`src/rtl/mctrl_pkg.sv`:
```
// Shared types and constants for the multicycle MIPS controller.
// Optional illegal-opcode trap is selected with MCTRL_ILLEGAL_TRAP_EN.
package mctrl_pkg;

    typedef enum logic [3:0] {
        FETCH    = 4'd0,
        DECODE   = 4'd1,
        MEM_ADR  = 4'd2,
        MEM_RD   = 4'd3,
        MEM_WB   = 4'd4,
        MEM_WR   = 4'd5,
        RTYPE_EX = 4'd6,
        RTYPE_WB = 4'd7,
        ADDI_EX  = 4'd8,
        ANDI_EX  = 4'd9,
        IMM_WB   = 4'd10,
        BEQ      = 4'd11,
        BNE      = 4'd12,
        JUMP     = 4'd13,
        TRAP     = 4'd14
    } state_t;

    localparam logic [5:0] OP_RTYPE = 6'b000000;
    localparam logic [5:0] OP_LW    = 6'b100011;
    localparam logic [5:0] OP_SW    = 6'b101011;
    localparam logic [5:0] OP_BEQ   = 6'b000100;
    localparam logic [5:0] OP_BNE   = 6'b000101;
    localparam logic [5:0] OP_ADDI  = 6'b001000;
    localparam logic [5:0] OP_ANDI  = 6'b001100;
    localparam logic [5:0] OP_J     = 6'b000010;

    localparam logic [1:0] ALUOP_ADD   = 2'b00;
    localparam logic [1:0] ALUOP_SUB   = 2'b01;
    localparam logic [1:0] ALUOP_FUNCT = 2'b10;
    localparam logic [1:0] ALUOP_AND   = 2'b11;

    localparam logic       SRCA_PC     = 1'b0;
    localparam logic       SRCA_REG    = 1'b1;
    localparam logic [1:0] SRCB_REG    = 2'b00;
    localparam logic [1:0] SRCB_FOUR   = 2'b01;
    localparam logic [1:0] SRCB_IMM    = 2'b10;
    localparam logic [1:0] SRCB_IMM_SH = 2'b11;

    localparam logic [1:0] PCSRC_ALU    = 2'b00;
    localparam logic [1:0] PCSRC_ALUOUT = 2'b01;
    localparam logic [1:0] PCSRC_JUMP   = 2'b10;

    typedef struct packed {
        logic       pc_write;
        logic       pc_write_cond;
        logic       pc_write_cond_ne;
        logic [1:0] pc_src;
        logic       i_or_d;
        logic       mem_read;
        logic       mem_write;
        logic       ir_write;
        logic       mem_to_reg;
        logic       reg_dst;
        logic       reg_write;
        logic       alu_src_a;
        logic [1:0] alu_src_b;
        logic [1:0] alu_op;
`ifdef MCTRL_ILLEGAL_TRAP_EN
        logic       illegal;
`endif
    } ctrl_t;

    // Moore decode: the control word is a function of the state alone.
    function automatic ctrl_t decode_state(input state_t s);
        ctrl_t c;
        c = '0;
        case (s)
            FETCH: begin
                c.mem_read  = 1'b1;
                c.ir_write  = 1'b1;
                c.alu_src_b = SRCB_FOUR;
                c.pc_write  = 1'b1;
            end
            DECODE:   c.alu_src_b = SRCB_IMM_SH;
            MEM_ADR: begin
                c.alu_src_a = SRCA_REG;
                c.alu_src_b = SRCB_IMM;
            end
            MEM_RD: begin
                c.mem_read = 1'b1;
                c.i_or_d   = 1'b1;
            end
            MEM_WB: begin
                c.reg_write  = 1'b1;
                c.mem_to_reg = 1'b1;
            end
            MEM_WR: begin
                c.mem_write = 1'b1;
                c.i_or_d    = 1'b1;
            end
            RTYPE_EX: begin
                c.alu_src_a = SRCA_REG;
                c.alu_op    = ALUOP_FUNCT;
            end
            RTYPE_WB: begin
                c.reg_dst   = 1'b1;
                c.reg_write = 1'b1;
            end
            ADDI_EX: begin
                c.alu_src_a = SRCA_REG;
                c.alu_src_b = SRCB_IMM;
                c.alu_op    = ALUOP_ADD;
            end
            ANDI_EX: begin
                c.alu_src_a = SRCA_REG;
                c.alu_src_b = SRCB_IMM;
                c.alu_op    = ALUOP_AND;
            end
            IMM_WB:   c.reg_write = 1'b1;
            BEQ: begin
                c.alu_src_a     = SRCA_REG;
                c.alu_op        = ALUOP_SUB;
                c.pc_src        = PCSRC_ALUOUT;
                c.pc_write_cond = 1'b1;
            end
            BNE: begin
                c.alu_src_a        = SRCA_REG;
                c.alu_op           = ALUOP_SUB;
                c.pc_src           = PCSRC_ALUOUT;
                c.pc_write_cond_ne = 1'b1;
            end
            JUMP: begin
                c.pc_write = 1'b1;
                c.pc_src   = PCSRC_JUMP;
            end
`ifdef MCTRL_ILLEGAL_TRAP_EN
            TRAP:     c.illegal = 1'b1;
`endif
            default: ;
        endcase
        return c;
    endfunction

endpackage

```
`src/rtl/multicycle_control_if.sv`:
```
// Controller <-> datapath/memory bundle. master = controller, slave = datapath.
// illegal_op exists only when MCTRL_ILLEGAL_TRAP_EN is defined.
interface multicycle_control_if #(
    parameter int ALUOP_W = 2,
    parameter int CNT_W   = 32
);
    logic [5:0]         opcode;
    logic               mem_ready;
    logic               pc_write;
    logic               pc_write_cond;
    logic               pc_write_cond_ne;
    logic [1:0]         pc_src;
    logic               i_or_d;
    logic               mem_read;
    logic               mem_write;
    logic               ir_write;
    logic               mem_to_reg;
    logic               reg_dst;
    logic               reg_write;
    logic               alu_src_a;
    logic [1:0]         alu_src_b;
    logic [ALUOP_W-1:0] alu_op;
    logic               instr_retired;
    logic [CNT_W-1:0]   instr_count;
    logic               timeout_err;
`ifdef MCTRL_ILLEGAL_TRAP_EN
    logic               illegal_op;

    modport master (
        input  opcode, mem_ready,
        output pc_write, pc_write_cond, pc_write_cond_ne, pc_src, i_or_d,
               mem_read, mem_write, ir_write, mem_to_reg, reg_dst, reg_write,
               alu_src_a, alu_src_b, alu_op, instr_retired, instr_count,
               timeout_err, illegal_op
    );
    modport slave (
        output opcode, mem_ready,
        input  pc_write, pc_write_cond, pc_write_cond_ne, pc_src, i_or_d,
               mem_read, mem_write, ir_write, mem_to_reg, reg_dst, reg_write,
               alu_src_a, alu_src_b, alu_op, instr_retired, instr_count,
               timeout_err, illegal_op
    );
`else
    modport master (
        input  opcode, mem_ready,
        output pc_write, pc_write_cond, pc_write_cond_ne, pc_src, i_or_d,
               mem_read, mem_write, ir_write, mem_to_reg, reg_dst, reg_write,
               alu_src_a, alu_src_b, alu_op, instr_retired, instr_count,
               timeout_err
    );
    modport slave (
        output opcode, mem_ready,
        input  pc_write, pc_write_cond, pc_write_cond_ne, pc_src, i_or_d,
               mem_read, mem_write, ir_write, mem_to_reg, reg_dst, reg_write,
               alu_src_a, alu_src_b, alu_op, instr_retired, instr_count,
               timeout_err
    );
`endif
endinterface

```
`src/rtl/mctrl_mem_timer.sv`:
```
// Memory wait counter: counts stalled cycles and flags expiry on the
// TMO_CYCLES-th consecutive not-ready cycle (a ready in that cycle wins).
module mctrl_mem_timer #(
    parameter int TMO_CYCLES = 16
) (
    input  logic clk,
    input  logic rst_n,
    input  logic waiting,
    input  logic mem_ready,
    input  logic clear,
    output logic expire
);
    localparam int W = $clog2(TMO_CYCLES + 1);

    logic [W-1:0] cnt_reg;
    logic [W-1:0] cnt_next;
    logic         stall;

    assign stall  = waiting & ~mem_ready;
    assign expire = stall & (cnt_reg == W'(TMO_CYCLES - 1));

    always_comb begin
        cnt_next = cnt_reg;
        if (clear || expire) begin
            cnt_next = '0;
        end else if (stall) begin
            cnt_next = cnt_reg + W'(1);
        end
    end

    always_ff @(posedge clk or negedge rst_n) begin
        if (!rst_n) begin
            cnt_reg <= '0;
        end else begin
            cnt_reg <= cnt_next;
        end
    end

endmodule

```
`src/rtl/multicycle_control.sv`:
```
// Multicycle MIPS control FSM with memory handshake timeout and retire counter.
// Define MCTRL_ILLEGAL_TRAP_EN to trap unknown opcodes instead of retiring them as NOPs.
module multicycle_control
    import mctrl_pkg::*;
#(
    parameter int ALUOP_W    = 2,
    parameter int CNT_W      = 32,
    parameter int TMO_CYCLES = 16
) (
    input  logic clk,
    input  logic rst_n,
    multicycle_control_if.master bus
);
    state_t           state_reg;
    state_t           state_next;
    ctrl_t            ctrl_reg;
    logic [CNT_W-1:0] count_reg;
    logic             timeout_reg;
    logic             retire;
    logic             waiting;
    logic             in_fetch;
    logic             expire;

    assign in_fetch = (state_reg == FETCH);
    assign waiting  = in_fetch || (state_reg == MEM_RD) || (state_reg == MEM_WR);

    mctrl_mem_timer #(
        .TMO_CYCLES(TMO_CYCLES)
    ) u_timer (
        .clk      (clk),
        .rst_n    (rst_n),
        .waiting  (waiting),
        .mem_ready(bus.mem_ready),
        .clear    (state_next != state_reg),
        .expire   (expire)
    );

    always_comb begin
        state_next = state_reg;
        retire     = 1'b0;
        case (state_reg)
            FETCH: begin
                if (bus.mem_ready) begin
                    state_next = DECODE;
                end else if (expire) begin
                    state_next = FETCH;
                end
            end
            DECODE: begin
                case (bus.opcode)
                    OP_RTYPE:     state_next = RTYPE_EX;
                    OP_LW, OP_SW: state_next = MEM_ADR;
                    OP_BEQ:       state_next = BEQ;
                    OP_BNE:       state_next = BNE;
                    OP_ADDI:      state_next = ADDI_EX;
                    OP_ANDI:      state_next = ANDI_EX;
                    OP_J:         state_next = JUMP;
                    default: begin
`ifdef MCTRL_ILLEGAL_TRAP_EN
                        state_next = TRAP;
`else
                        state_next = FETCH;
                        retire     = 1'b1;
`endif
                    end
                endcase
            end
            MEM_ADR:  state_next = (bus.opcode == OP_LW) ? MEM_RD : MEM_WR;
            MEM_RD: begin
                if (bus.mem_ready) begin
                    state_next = MEM_WB;
                end else if (expire) begin
                    state_next = FETCH;
                end
            end
            MEM_WR: begin
                // The store retires in its ready cycle; a timeout abandons it silently.
                if (bus.mem_ready) begin
                    state_next = FETCH;
                    retire     = 1'b1;
                end else if (expire) begin
                    state_next = FETCH;
                end
            end
            RTYPE_EX: state_next = RTYPE_WB;
            ADDI_EX,
            ANDI_EX:  state_next = IMM_WB;
            MEM_WB, RTYPE_WB, IMM_WB, BEQ, BNE, JUMP: begin
                state_next = FETCH;
                retire     = 1'b1;
            end
            TRAP:     state_next = TRAP;
            default:  state_next = FETCH;
        endcase
    end

    // Control word is registered from the next state so it always matches state_reg.
    always_ff @(posedge clk or negedge rst_n) begin
        if (!rst_n) begin
            state_reg   <= FETCH;
            ctrl_reg    <= decode_state(FETCH);
            count_reg   <= '0;
            timeout_reg <= 1'b0;
        end else begin
            state_reg <= state_next;
            ctrl_reg  <= decode_state(state_next);
            if (retire) begin
                count_reg <= count_reg + CNT_W'(1);
            end
            if (expire) begin
                timeout_reg <= 1'b1;
            end
        end
    end

    // Fetch side effects only land in the cycle the instruction word arrives.
    assign bus.pc_write         = ctrl_reg.pc_write & (~in_fetch | bus.mem_ready);
    assign bus.ir_write         = ctrl_reg.ir_write & bus.mem_ready;
    assign bus.pc_write_cond    = ctrl_reg.pc_write_cond;
    assign bus.pc_write_cond_ne = ctrl_reg.pc_write_cond_ne;
    assign bus.pc_src           = ctrl_reg.pc_src;
    assign bus.i_or_d           = ctrl_reg.i_or_d;
    assign bus.mem_read         = ctrl_reg.mem_read;
    assign bus.mem_write        = ctrl_reg.mem_write;
    assign bus.mem_to_reg       = ctrl_reg.mem_to_reg;
    assign bus.reg_dst          = ctrl_reg.reg_dst;
    assign bus.reg_write        = ctrl_reg.reg_write;
    assign bus.alu_src_a        = ctrl_reg.alu_src_a;
    assign bus.alu_src_b        = ctrl_reg.alu_src_b;
    assign bus.alu_op           = ALUOP_W'(ctrl_reg.alu_op);
    assign bus.instr_retired    = retire;
    assign bus.instr_count      = count_reg;
    assign bus.timeout_err      = timeout_reg;
`ifdef MCTRL_ILLEGAL_TRAP_EN
    assign bus.illegal_op       = ctrl_reg.illegal;
`endif

endmodule

```
`src/flat_wrapper.sv`:
```
// flat-port wrapper written by rule: the top's interface ports become plain ports
module multicycle_control_flat import mctrl_pkg::*;
#(
    parameter int ALUOP_W    = 2,
    parameter int CNT_W      = 32,
    parameter int TMO_CYCLES = 16
)
  (clk, rst_n, bus_opcode, bus_mem_ready, bus_pc_write, bus_pc_write_cond, bus_pc_write_cond_ne, bus_pc_src, bus_i_or_d, bus_mem_read, bus_mem_write, bus_ir_write, bus_mem_to_reg, bus_reg_dst, bus_reg_write, bus_alu_src_a, bus_alu_src_b, bus_alu_op, bus_instr_retired, bus_instr_count, bus_timeout_err);
  multicycle_control_if #(.ALUOP_W(ALUOP_W), .CNT_W(CNT_W)) bus_i ();
  input  logic clk;
  input  logic rst_n;
  input wire logic [$bits(bus_i.opcode)-1:0] bus_opcode;
  input wire logic [$bits(bus_i.mem_ready)-1:0] bus_mem_ready;
  output wire logic [$bits(bus_i.pc_write)-1:0] bus_pc_write;
  output wire logic [$bits(bus_i.pc_write_cond)-1:0] bus_pc_write_cond;
  output wire logic [$bits(bus_i.pc_write_cond_ne)-1:0] bus_pc_write_cond_ne;
  output wire logic [$bits(bus_i.pc_src)-1:0] bus_pc_src;
  output wire logic [$bits(bus_i.i_or_d)-1:0] bus_i_or_d;
  output wire logic [$bits(bus_i.mem_read)-1:0] bus_mem_read;
  output wire logic [$bits(bus_i.mem_write)-1:0] bus_mem_write;
  output wire logic [$bits(bus_i.ir_write)-1:0] bus_ir_write;
  output wire logic [$bits(bus_i.mem_to_reg)-1:0] bus_mem_to_reg;
  output wire logic [$bits(bus_i.reg_dst)-1:0] bus_reg_dst;
  output wire logic [$bits(bus_i.reg_write)-1:0] bus_reg_write;
  output wire logic [$bits(bus_i.alu_src_a)-1:0] bus_alu_src_a;
  output wire logic [$bits(bus_i.alu_src_b)-1:0] bus_alu_src_b;
  output wire logic [$bits(bus_i.alu_op)-1:0] bus_alu_op;
  output wire logic [$bits(bus_i.instr_retired)-1:0] bus_instr_retired;
  output wire logic [$bits(bus_i.instr_count)-1:0] bus_instr_count;
  output wire logic [$bits(bus_i.timeout_err)-1:0] bus_timeout_err;
  assign bus_i.opcode = bus_opcode;
  assign bus_i.mem_ready = bus_mem_ready;
  assign bus_pc_write = bus_i.pc_write;
  assign bus_pc_write_cond = bus_i.pc_write_cond;
  assign bus_pc_write_cond_ne = bus_i.pc_write_cond_ne;
  assign bus_pc_src = bus_i.pc_src;
  assign bus_i_or_d = bus_i.i_or_d;
  assign bus_mem_read = bus_i.mem_read;
  assign bus_mem_write = bus_i.mem_write;
  assign bus_ir_write = bus_i.ir_write;
  assign bus_mem_to_reg = bus_i.mem_to_reg;
  assign bus_reg_dst = bus_i.reg_dst;
  assign bus_reg_write = bus_i.reg_write;
  assign bus_alu_src_a = bus_i.alu_src_a;
  assign bus_alu_src_b = bus_i.alu_src_b;
  assign bus_alu_op = bus_i.alu_op;
  assign bus_instr_retired = bus_i.instr_retired;
  assign bus_instr_count = bus_i.instr_count;
  assign bus_timeout_err = bus_i.timeout_err;
  multicycle_control #(.ALUOP_W(ALUOP_W), .CNT_W(CNT_W), .TMO_CYCLES(TMO_CYCLES)) u_core (.clk(clk), .rst_n(rst_n), .bus(bus_i));
endmodule
```
`config.mk`:
```
export PLATFORM = asap7
export DESIGN_NAME = multicycle_control_flat
export DESIGN_NICKNAME = d
export VERILOG_FILES = /design/src/rtl/mctrl_pkg.sv /design/src/rtl/multicycle_control_if.sv /design/src/rtl/mctrl_mem_timer.sv /design/src/rtl/multicycle_control.sv /design/src/flat_wrapper.sv
export SDC_FILE = /design/constraint.sdc
export NUM_CORES = 1
export LEC_CHECK = 0
export ABC_CLOCK_PERIOD_IN_PS = 640
export BUFFER_PORTS_ARGS = -buffer_cell BUFx2_ASAP7_75t_R
export CAP_MARGIN = 10
export CORE_ASPECT_RATIO = 0.7
export CORE_UTILIZATION = 52
export CORNER = WC
export CTS_CLUSTER_SIZE = 8
export DETAILED_ROUTE_END_ITERATION = 6
export PLACE_DENSITY_LB_ADDON = 0.3
export SLEW_MARGIN = 5
export SYNTH_ARGS = -nofsm -noshare
export SYNTH_HDL_FRONTEND = slang
export SYNTH_SLANG_ARGS = --single-unit
```
`constraint.sdc`:
```
# times in ps, capacitances in fF
create_clock -name clk -period 640 [get_ports clk]
set_clock_uncertainty 5 [all_clocks]
set_input_delay 64 -clock clk [delete_from_list [all_inputs] [get_ports clk]]
set_output_delay 64 -clock clk [all_outputs]
set_load 10 [all_outputs]
```
# --- After elaboration in Yosys (flattened, before gate mapping) ---
# Cells that the tools add are included.
totals:
  memories: 0
  output_inout_bits: 51
  romBits: 0
  latchBits: 0
  inputBits: 9
  regBits: 59
  mem_bits_rw: 0
op_classes:
  n_eq_ne: 36
  bitwise_logic: 7
  addsub: 2
  reduce_logical: 18
  n_div: 0
  muxes: 26
  n_lt_le_gt_ge: 0
  mul: 0
  n_shift: 0
op_table:
  columns: ["op", "n"]
  rows:
  - ["== test 4 bit (second input constant)", 13]
  - ["adder 32 x 1 -> 32 bit (second input constant)", 1]
  - ["== test 4 x 3 -> 1 bit (second input constant)", 8]
  - ["one-hot mux 4 bit (8 select lines)", 1]
  - ["one-hot mux 4 bit (7 select lines)", 1]
  - ["== test 4 x 2 -> 1 bit (second input constant)", 4]
  - ["2-to-1 mux 4 bit", 4]
  - ["2-to-1 mux 1 bit", 13]
  - ["== test 6 x 3 -> 1 bit (second input constant)", 2]
  - ["== test 6 x 4 -> 1 bit (second input constant)", 2]
  - ["== test 6 bit (second input constant)", 2]
  - ["one-hot mux 2 bit (3 select lines)", 2]
  - ["OR reduction 2 bit", 6]
  - ["OR reduction 6 bit", 2]
  - ["2-to-1 mux 5 bit", 2]
  - ["== test 4 x 1 -> 1 bit (second input constant)", 2]
  - ["logical NOT 4 bit", 2]
  - ["OR reduction 8 bit", 1]
  - ["== test 6 x 2 -> 1 bit (second input constant)", 1]
  - ["logical NOT 6 bit", 1]
  - ["OR reduction 3 bit", 2]
  - ["adder 5 x 1 -> 5 bit (second input constant)", 1]
  - ["== test 5 x 4 -> 1 bit (second input constant)", 1]
  - ["bitwise AND 1 bit", 4]
  - ["other kinds (8)", 11]

# --- Longest topological paths before layout ---
# Gate-level depths: netlist of run 1.
depth:
  depth_word: 11
  mapped_depth: 9
  ltp_nobuf: 8

# --- Modules after synthesis ---
# A second synthesis of run 1 with hierarchy kept.
unflattened:
  hier_cells: 361
  area_unflattened_um2: 50.651
modules_own_cells:
  columns: ["module", "seq_area_each_um2", "cells_per_inst", "area_per_inst_um2", "instances"]
  rows:
  - ["multicycle_control", 20.470, 329, 45.985, 1]
  - ["mctrl_mem_timer", 1.895, 32, 4.666, 1]

# --- Least setup slack after synthesis of run 1 ---
# OpenSTA, ideal clock, no wires.
synth_timing:
  path_type: "reg-to-reg"
  from: "register u_core.count_reg[9], in the netlist u_core.bus.instr_count[9]"
  to: "register u_core.count_reg[29], in the netlist u_core.bus.instr_count[29]"
  path_slack_ps: 11.1
  path_buffers: 1
  path_stages_with_launch: 9
  synth_period_minus_slack_ps: 628.9
  arrival_ps: 582.0
  path_cell_list: "DFFASRHQNx1 OR3x2 OR4x2 OR3x1 OR4x1 OR5x1 BUFx6f OR4x1 XNOR2x1"
synth_between:
  elab_chain_cells: 1
synth_rtl:
  columns: ["item", "line", "rtl"]
  rows:
  - ["start: declaration", "multicycle_control.sv:17", "logic [CNT_W-1:0] count_reg;"]
  - ["start signal: assignment", "multicycle_control.sv:108", "count_reg <= count_reg + CNT_W'(1);"]
  - ["adder 32 x 1 -> 32 bit", "multicycle_control.sv:108", null]
# No other way between the ends.
# A chain may end at the register's enable or synchronous reset.

# --- Worst setup path in the final report of run 1 ---
layout_timing:
  from: "register u_core.count_reg[11], in the netlist u_core.bus.instr_count[11]"
  to: "register u_core.count_reg[24], in the netlist u_core.bus.instr_count[24]"
# The elaborated chain is that of the path after synthesis.

==> metrics.md, run 1 <==
| Metric | Value |
|---|---|
| Final period utilization | `0.979` |
| Placed Instances | `between 500 and 600` |
| Startpoint types | `register` |
| Crit-path max cell delay | `approximately 110 ps` |
| Global-route wire length before repair | `1510 um` |
| Count of input and output buffers | `59` |
| Worst R2R Start | `u_core.bus.instr_count[11]$_DFFE_PN0P_` |
| Sinks on Clock Net | `59` |
| Layout fillers | `484` |
| Synth area leader | `DFFASRHQNx1` |
| Grt ovf | `0` |
| Final hold vios | `0` |
| Via count | `around 3400` |
| FF+latch count, synth | `between 50 and 60` |
| Critical-path maximum fanout | `8` |
| Worst-path clk slew | `approximately 30 ps` |
| DRT iter0 DRCs | `72` |
| CTS Buf Count | `9` |
| Fmax | `1600 MHz` |
| Min-delay src | `bus_mem_ready` |
| TritonRoute pass-1 iters | `4` |
| Largest net degree at the start of global routing | `roughly 40` |
| Io pins | `60` |
| Root buffer cell | `BUFx4` |
| Number of global-route vias before repair | `between 3000 and 4000` |
| TritonCTS clock tree | `built` |
| Max Cap Violations | `0` |
| Minimum clock period | `about 630 ps` |
| Slew HR | `0.386` |
| WHS | `around 16 ps` |
| Post-DP HPWL | `715 um` |
| Synth-to-Final Area Change | `22.0%` |
| Mapped Cells | `roughly 340` |
| Worst VDD drop | `slightly above 2000 uV` |
| Netlist cell types | `32` |
| Syn Area/Cell | `about 0.14 um2` |
| Top post-synthesis cells by count | `64 x INVx1, 59 x DFFASRHQNx1, 27 x OR3x1` |
| Max H-tree Level | `3` |
| Setup TNS | `0 ps` |
| Async set or reset register ratio after synthesis | `1.00` |
| Highest-delay cell along the critical path | `OR5x2` |
| Worst-Skew Late Latency | `approximately 88 ps` |
| Reg-to-reg setup timing slack | `between 10 and 15 ps` |
| Crit end category | `register` |
| Family with the most delay on the worst path | `simple AND/OR/NAND/NOR gates` |
| Post-Route WL | `between 900 and 1000 um` |
| Req. time, crit path | `roughly 690 ps` |
| Synth area leaders | `DFFASRHQNx1 47%, XNOR2x2 8.1%, INVx1 5.9%` |
| Slew Limit Fails | `0` |
| Buf+Inv Stages, Crit Path | `0` |
| Die Footprint | `about 130 um2` |
| Wirelength per Cell | `about 1.7 um` |
| Starting Density | `0.534` |
| Post-DP Area | `~56 um2` |
| Diode count | `0` |
| Worst Path Arrival | `between 600 and 700 ps` |
| Yosys top cell area share | `0.470` |
| Power Dens Cells | `slightly above 7000 nW/um2` |
| Setup violators final | `0` |
| Crit path from | `u_core.bus.instr_count[11]$_DFFE_PN0P_` |
| Worst path cell trace | `OR3x2 -> OR4x2 -> OR3x1 -> OR4x1 -> OR5x2 -> OR3x1 -> XNOR2x2` |
| GRT Util Overall | `0.0891` |
| # rows | `29` |
| Mapped Area | `approximately 48 um2` |
| Final setup margin | `13.4 ps` |
| CP most frequent cell | `OR3x1` |
| Max FFs per register | `32` |
| Worst min path class | `in2reg` |
| Measured slew at the worst slew-check pin | `about 200 ps` |
| Share of layout cells above drive strength 1 | `0.345` |
| Syn. warnings | `1` |
| Count leader, synth | `INVx1` |
| Fin nets | `474` |
| Finished Layout Cells | `528` |
| Fin area | `58.1 um2` |
| Critical path class | `reg2reg` |
| Clock Path Buffers | `2` |
| Status | `completed` |
| Antenna Nets Post-Route | `0` |
| Total chip power | `0.413 mW` |
| Fin util | `0.651` |
| Die Span X | `approximately 13 um` |
| RD Place Congestion | `0.616` |
| Sequential-to-total area share from yosys stat | `0.470` |
| Unrepaired setup endpoints after global routing | `no` |
| Die H | `between 10 and 15 um` |
| Pre-CTS setup slack | `9.10 ps` |
| Main flop type after synthesis | `DFFASRHQNx1` |
| Via density | `roughly 6.5` |
| Drt drc | `0` |
| Core area | `slightly below 90 um2` |
| LEAKAGE | `between 500 and 600 nW` |
-- report_power, final --
group	leakage (nW)	internal, mW	switching (mW)	total, mW
Sequential	138	0.0997	0.0141	0.114
Clock	32.8	0.0416	0.0285	0.0701
Combinational	413	0.0822	0.147	0.229
-- layout make-up --
cell class,instances,area [um2],share of cell area
tie cells,59,2.58,0.0444
well taps,58,1.69,0.0291
flip-flops and latches,59,22.4,0.385
repair buffers,75,5.48,0.0944
inverters,64,2.80,0.0482
multi-input cells,197,21.3,0.366
clock buffers,16,1.90,0.0326
-- cells in the final DEF, fill, tap and decap left out, types with 13 or more instances in the layout --
cell type | netlist | final
TIEHIx1 | 1 | 59
BUFx2 | 14 | 77
XNOR2x2 | 24 | 24
OR3x1 | 27 | 27
INVx1 | 64 | 64
DFFASRHQNx1 | 59 | 59
AO21x1 | 13 | 13
AND2x2 | 17 | 17
NOR2x1 | 17 | 17
-- path summary, 6_finish.rpt --
check,endpoint,cells after the start
max,u_core.bus.instr_count[24]$_DFFE_PN0P_,7
max reg2reg,u_core.bus.instr_count[24]$_DFFE_PN0P_,7
min in group asynchronous,u_core.bus.instr_count[13]$_DFFE_PN0P_,2
min,u_core.bus.alu_src_b[0]$_DFF_PN1_,2
max in group asynchronous,u_core.bus.alu_src_a$_DFF_PN0_,3
min reg2reg,u_core.bus.timeout_err$_DFFE_PN0P_,1
-- repair_timing --
action | 4_1_cts | 5_1_grt
endpoints found under the setup margin | 0 | 5
gates resized for setup | 0 | 1
hold buffers | 1 | 0
setup buffers | 0 | 2
endpoints found under the hold margin | 6 | 0
-- layer usage --
layer	wire, um	vias to the layer above	share of wire	GRT usage
M1	-	1286	-	-
M2	352	1827	0.38	0.214
M3	413	259	0.45	0.157
M4	123	49	0.13	0.0442
M5	32	0	0.035	0.0239
M6	0	0	0	0
M7	0	-	0	0
-- logic make-up (layout without fill, tap and decap cells) --
family,after synthesis,in the layout,synth area share
XOR/XNOR,27,27,0.0919
other,1,59,0.000919
AO/OA/AOI/OAI,49,49,0.115
buffers and inverters,79,155,0.0833
AND/OR/NAND/NOR,121,121,0.239
flip-flops,59,59,0.470
(Power assumes the default switching activity.)
==> run 2: changes to the inputs <==
Settings changed: ABC_CLOCK_PERIOD_IN_PS 640 to default, CORE_UTILIZATION 52 to 37, GPL_ROUTABILITY_DRIVEN from default to 0.
==> run 2 against run 1 <==
Compared with the run above:
- global-route usage fell by 2.5 points
- fmax rose by 0.38%
- non-clock buffer count fell by 1
- critical path type unchanged
- largest power group unchanged
==> metrics.md, run 2 (synthesis gave the netlist of run 1 again) <==
| Metric | Value |
|---|---|
| Setup bufs post-CTS | `0 (unchanged)` |
| Post-Route WL | `920 um (-0.11%)` |
| Core area | `124 um2 (+39%)` |
| Setup violators final | `0 (unchanged)` |
| Worst Path Arrival | `681 ps (+2 ps)` |
| Fin util | `0.470 (-0.181)` |
| Critical-path maximum fanout | `8 (unchanged)` |
| Grt ovf | `0 (unchanged)` |
| Fin area | `58.2 um2 (+0.20%)` |
| Diode count | `0 (unchanged)` |
| Wirelength per Cell | `1.71 um (-1.8%)` |
| # rows | `34 (+17%)` |
| Critical path class | `reg2reg` |
| Minimum clock period | `624 ps (-2.39 ps)` |
| Commonest non-fill, non-tap cell in the layout | `BUFx2` |
| Max H-tree Level | `3 (unchanged)` |
| Global-route wire length before repair | `1470 um (-2.8%)` |
| Io pins | `60 (unchanged)` |
| Share of layout cells above drive strength 1 | `0.343 (-0.00140)` |
| Die H | `11.5 um (+15%)` |
| CTS Buf Count | `9 (unchanged)` |
| Die Span X | `15.6 um (+16%)` |
| Drt drc | `0 (unchanged)` |
| Sinks on Clock Net | `59 (unchanged)` |
| Starting Density | `0.384 (-0.150)` |
| Largest net degree at the start of global routing | `39 (-4.9%)` |
| Slew HR | `0.393 (+0.00706)` |
| Root buffer cell | `BUFx4` |
| Via density | `6.23 (-3.8%)` |
| Worst-path clk slew | `31 ps (about the same)` |
| Max FFs per register | `32 (unchanged)` |
| DRT iter0 DRCs | `125 (+74%)` |
| Measured slew at the worst slew-check pin | `194 ps (-2.26 ps)` |
| TritonRoute pass-1 iters | `2 (-2)` |
| Worst VDD drop | `1900 uV (-5.9%)` |
| Clock Path Buffers | `2 (unchanged)` |
| TritonCTS clock tree | `built` |
| Layout fillers | `624 (+29%)` |
| Worst-Skew Late Latency | `91 ps (+4 ps)` |
| Unrepaired setup endpoints after global routing | `no` |
| Most frequent cells in the layout | `73 x BUFx2, 64 x INVx1, 59 x DFFASRHQNx1, 59 x TIEHIx1, 27 x OR3x1` |
| Fin nets | `473 (-0.21%)` |
| Startpoint types | `register` |
| Status | `completed` |
| Synth-to-Final Area Change | `22.2%` |
| Antenna Nets Post-Route | `0 (unchanged)` |
| Number of global-route vias before repair | `3029 (-4.1%)` |
| GRT Util Overall | `0.0639 (-0.0252)` |
| Post-DP HPWL | `707 um (-1.2%)` |
| Crit end category | `register` |
| Setup TNS | `0 ps (unchanged)` |
| Req. time, crit path | `697 ps (+4 ps)` |
| Power Dens Cells | `7050 nW/um2 (-0.95%)` |
| Die Footprint | `179 um2 (+33%)` |
| Worst min path class | `in2reg` |
| Final period utilization | `0.975 (-0.00373)` |
| Count of input and output buffers | `59 (unchanged)` |
| Slew Limit Fails | `0 (unchanged)` |
| Post-DP Area | `56.3 um2 (+0.68%)` |
| LEAKAGE | `580 nW (-0.66%)` |
| Max Cap Violations | `0 (unchanged)` |
| Fmax | `1600 MHz (+0.38%)` |
| Via count | `3346 (-2.2%)` |
| Final hold vios | `0 (unchanged)` |
[run 2: cell count changes in the layout (fill, tap and decap cells not counted), sizes merged]
cell,delta
BUF,-4
INV,+3
[run 2: cell type report]
class | instances | area [um2] | area share
clock buffers | 13 | 1.55 | 0.0266
flip-flops and latches | 59 | 22.4 | 0.384
well taps | 68 | 1.98 | 0.0341
tie cells | 59 | 2.58 | 0.0443
multi-input cells | 197 | 21.3 | 0.365
inverters | 64 | 2.80 | 0.0481
clock inverters | 3 | 0.233 | 0.00401
repair buffers | 74 | 5.42 | 0.0932
[run 2: through the flow]
step / hold slack (ps) / cells / setup WS, ps / power, mW
2_1_floorplan: 16.2 / 394 / 11.1 / 0.306
3_3_place_gp: 76.9 / 520 / 20.5 / 0.344
3_5_place_dp: 78.0 / 520 / 13.0 / 0.344
4_1_cts: 10.5 / 537 / 8.07 / 0.412
5_1_grt: 8.23 / 537 / 0.747 / 0.425
6_report: 10.9 / 537 / 15.8 / 0.410
[run 2: worst max-delay path: stages (launching register included)]
cell         delay, ps
DFFASRHQNx1         96
OR3x2               67
OR4x2               82
OR3x1               52
OR4x1               79
OR5x2              111
OR3x1               55
XNOR2x2             44
[run 2: repair_timing]
| action | CTS | global route |
|---|---|---|
| endpoints found under the setup margin | 0 | 4 |
| endpoints found under the hold margin | 17 | 0 |
| resized for setup | 0 | 1 |
| hold buffers | 1 | 0 |
[run 2: layer usage]
metal | up-vias | wire, um | global-route usage
M7 | - | 0 | 0
M6 | 0 | 0 | 0
M5 | 0 | 37 | 0.0213
M4 | 47 | 83 | 0.0226
M3 | 202 | 391 | 0.109
M2 | 1812 | 407 | 0.164
M1 | 1285 | - | -
[run 2: final timing paths]
| path | cells past startpoint | to | slack (ps) | start |
|---|---|---|---|---|
| max | 7 | u_core.bus.instr_count[27]$_DFFE_PN0P_ | 16 | u_core.bus.instr_count[11]$_DFFE_PN0P_ |
| min in group asynchronous | 2 | u_core.bus.reg_write$_DFF_PN0_ | 15 | rst_n |
| max in group asynchronous | 3 | u_core.u_timer.cnt_reg[0]$_DFFE_PN0P_ | 445 | rst_n |
| min reg2reg | 1 | u_core.bus.timeout_err$_DFFE_PN0P_ | 77 | u_core.bus.timeout_err$_DFFE_PN0P_ |
| max reg2reg | 7 | u_core.bus.instr_count[27]$_DFFE_PN0P_ | 16 | u_core.bus.instr_count[11]$_DFFE_PN0P_ |
| min | 2 | u_core.bus.alu_src_b[1]$_DFF_PN0_ | 11 | bus_mem_ready |
[run 2: where the power goes]
group / internal [mW] / switching, mW / leakage [nW]
logic: 0.0830 / 0.146 / 412
registers: 0.0997 / 0.0140 / 138
clock network: 0.0358 / 0.0314 / 30.2
total: 0.218 / 0.191 / 580
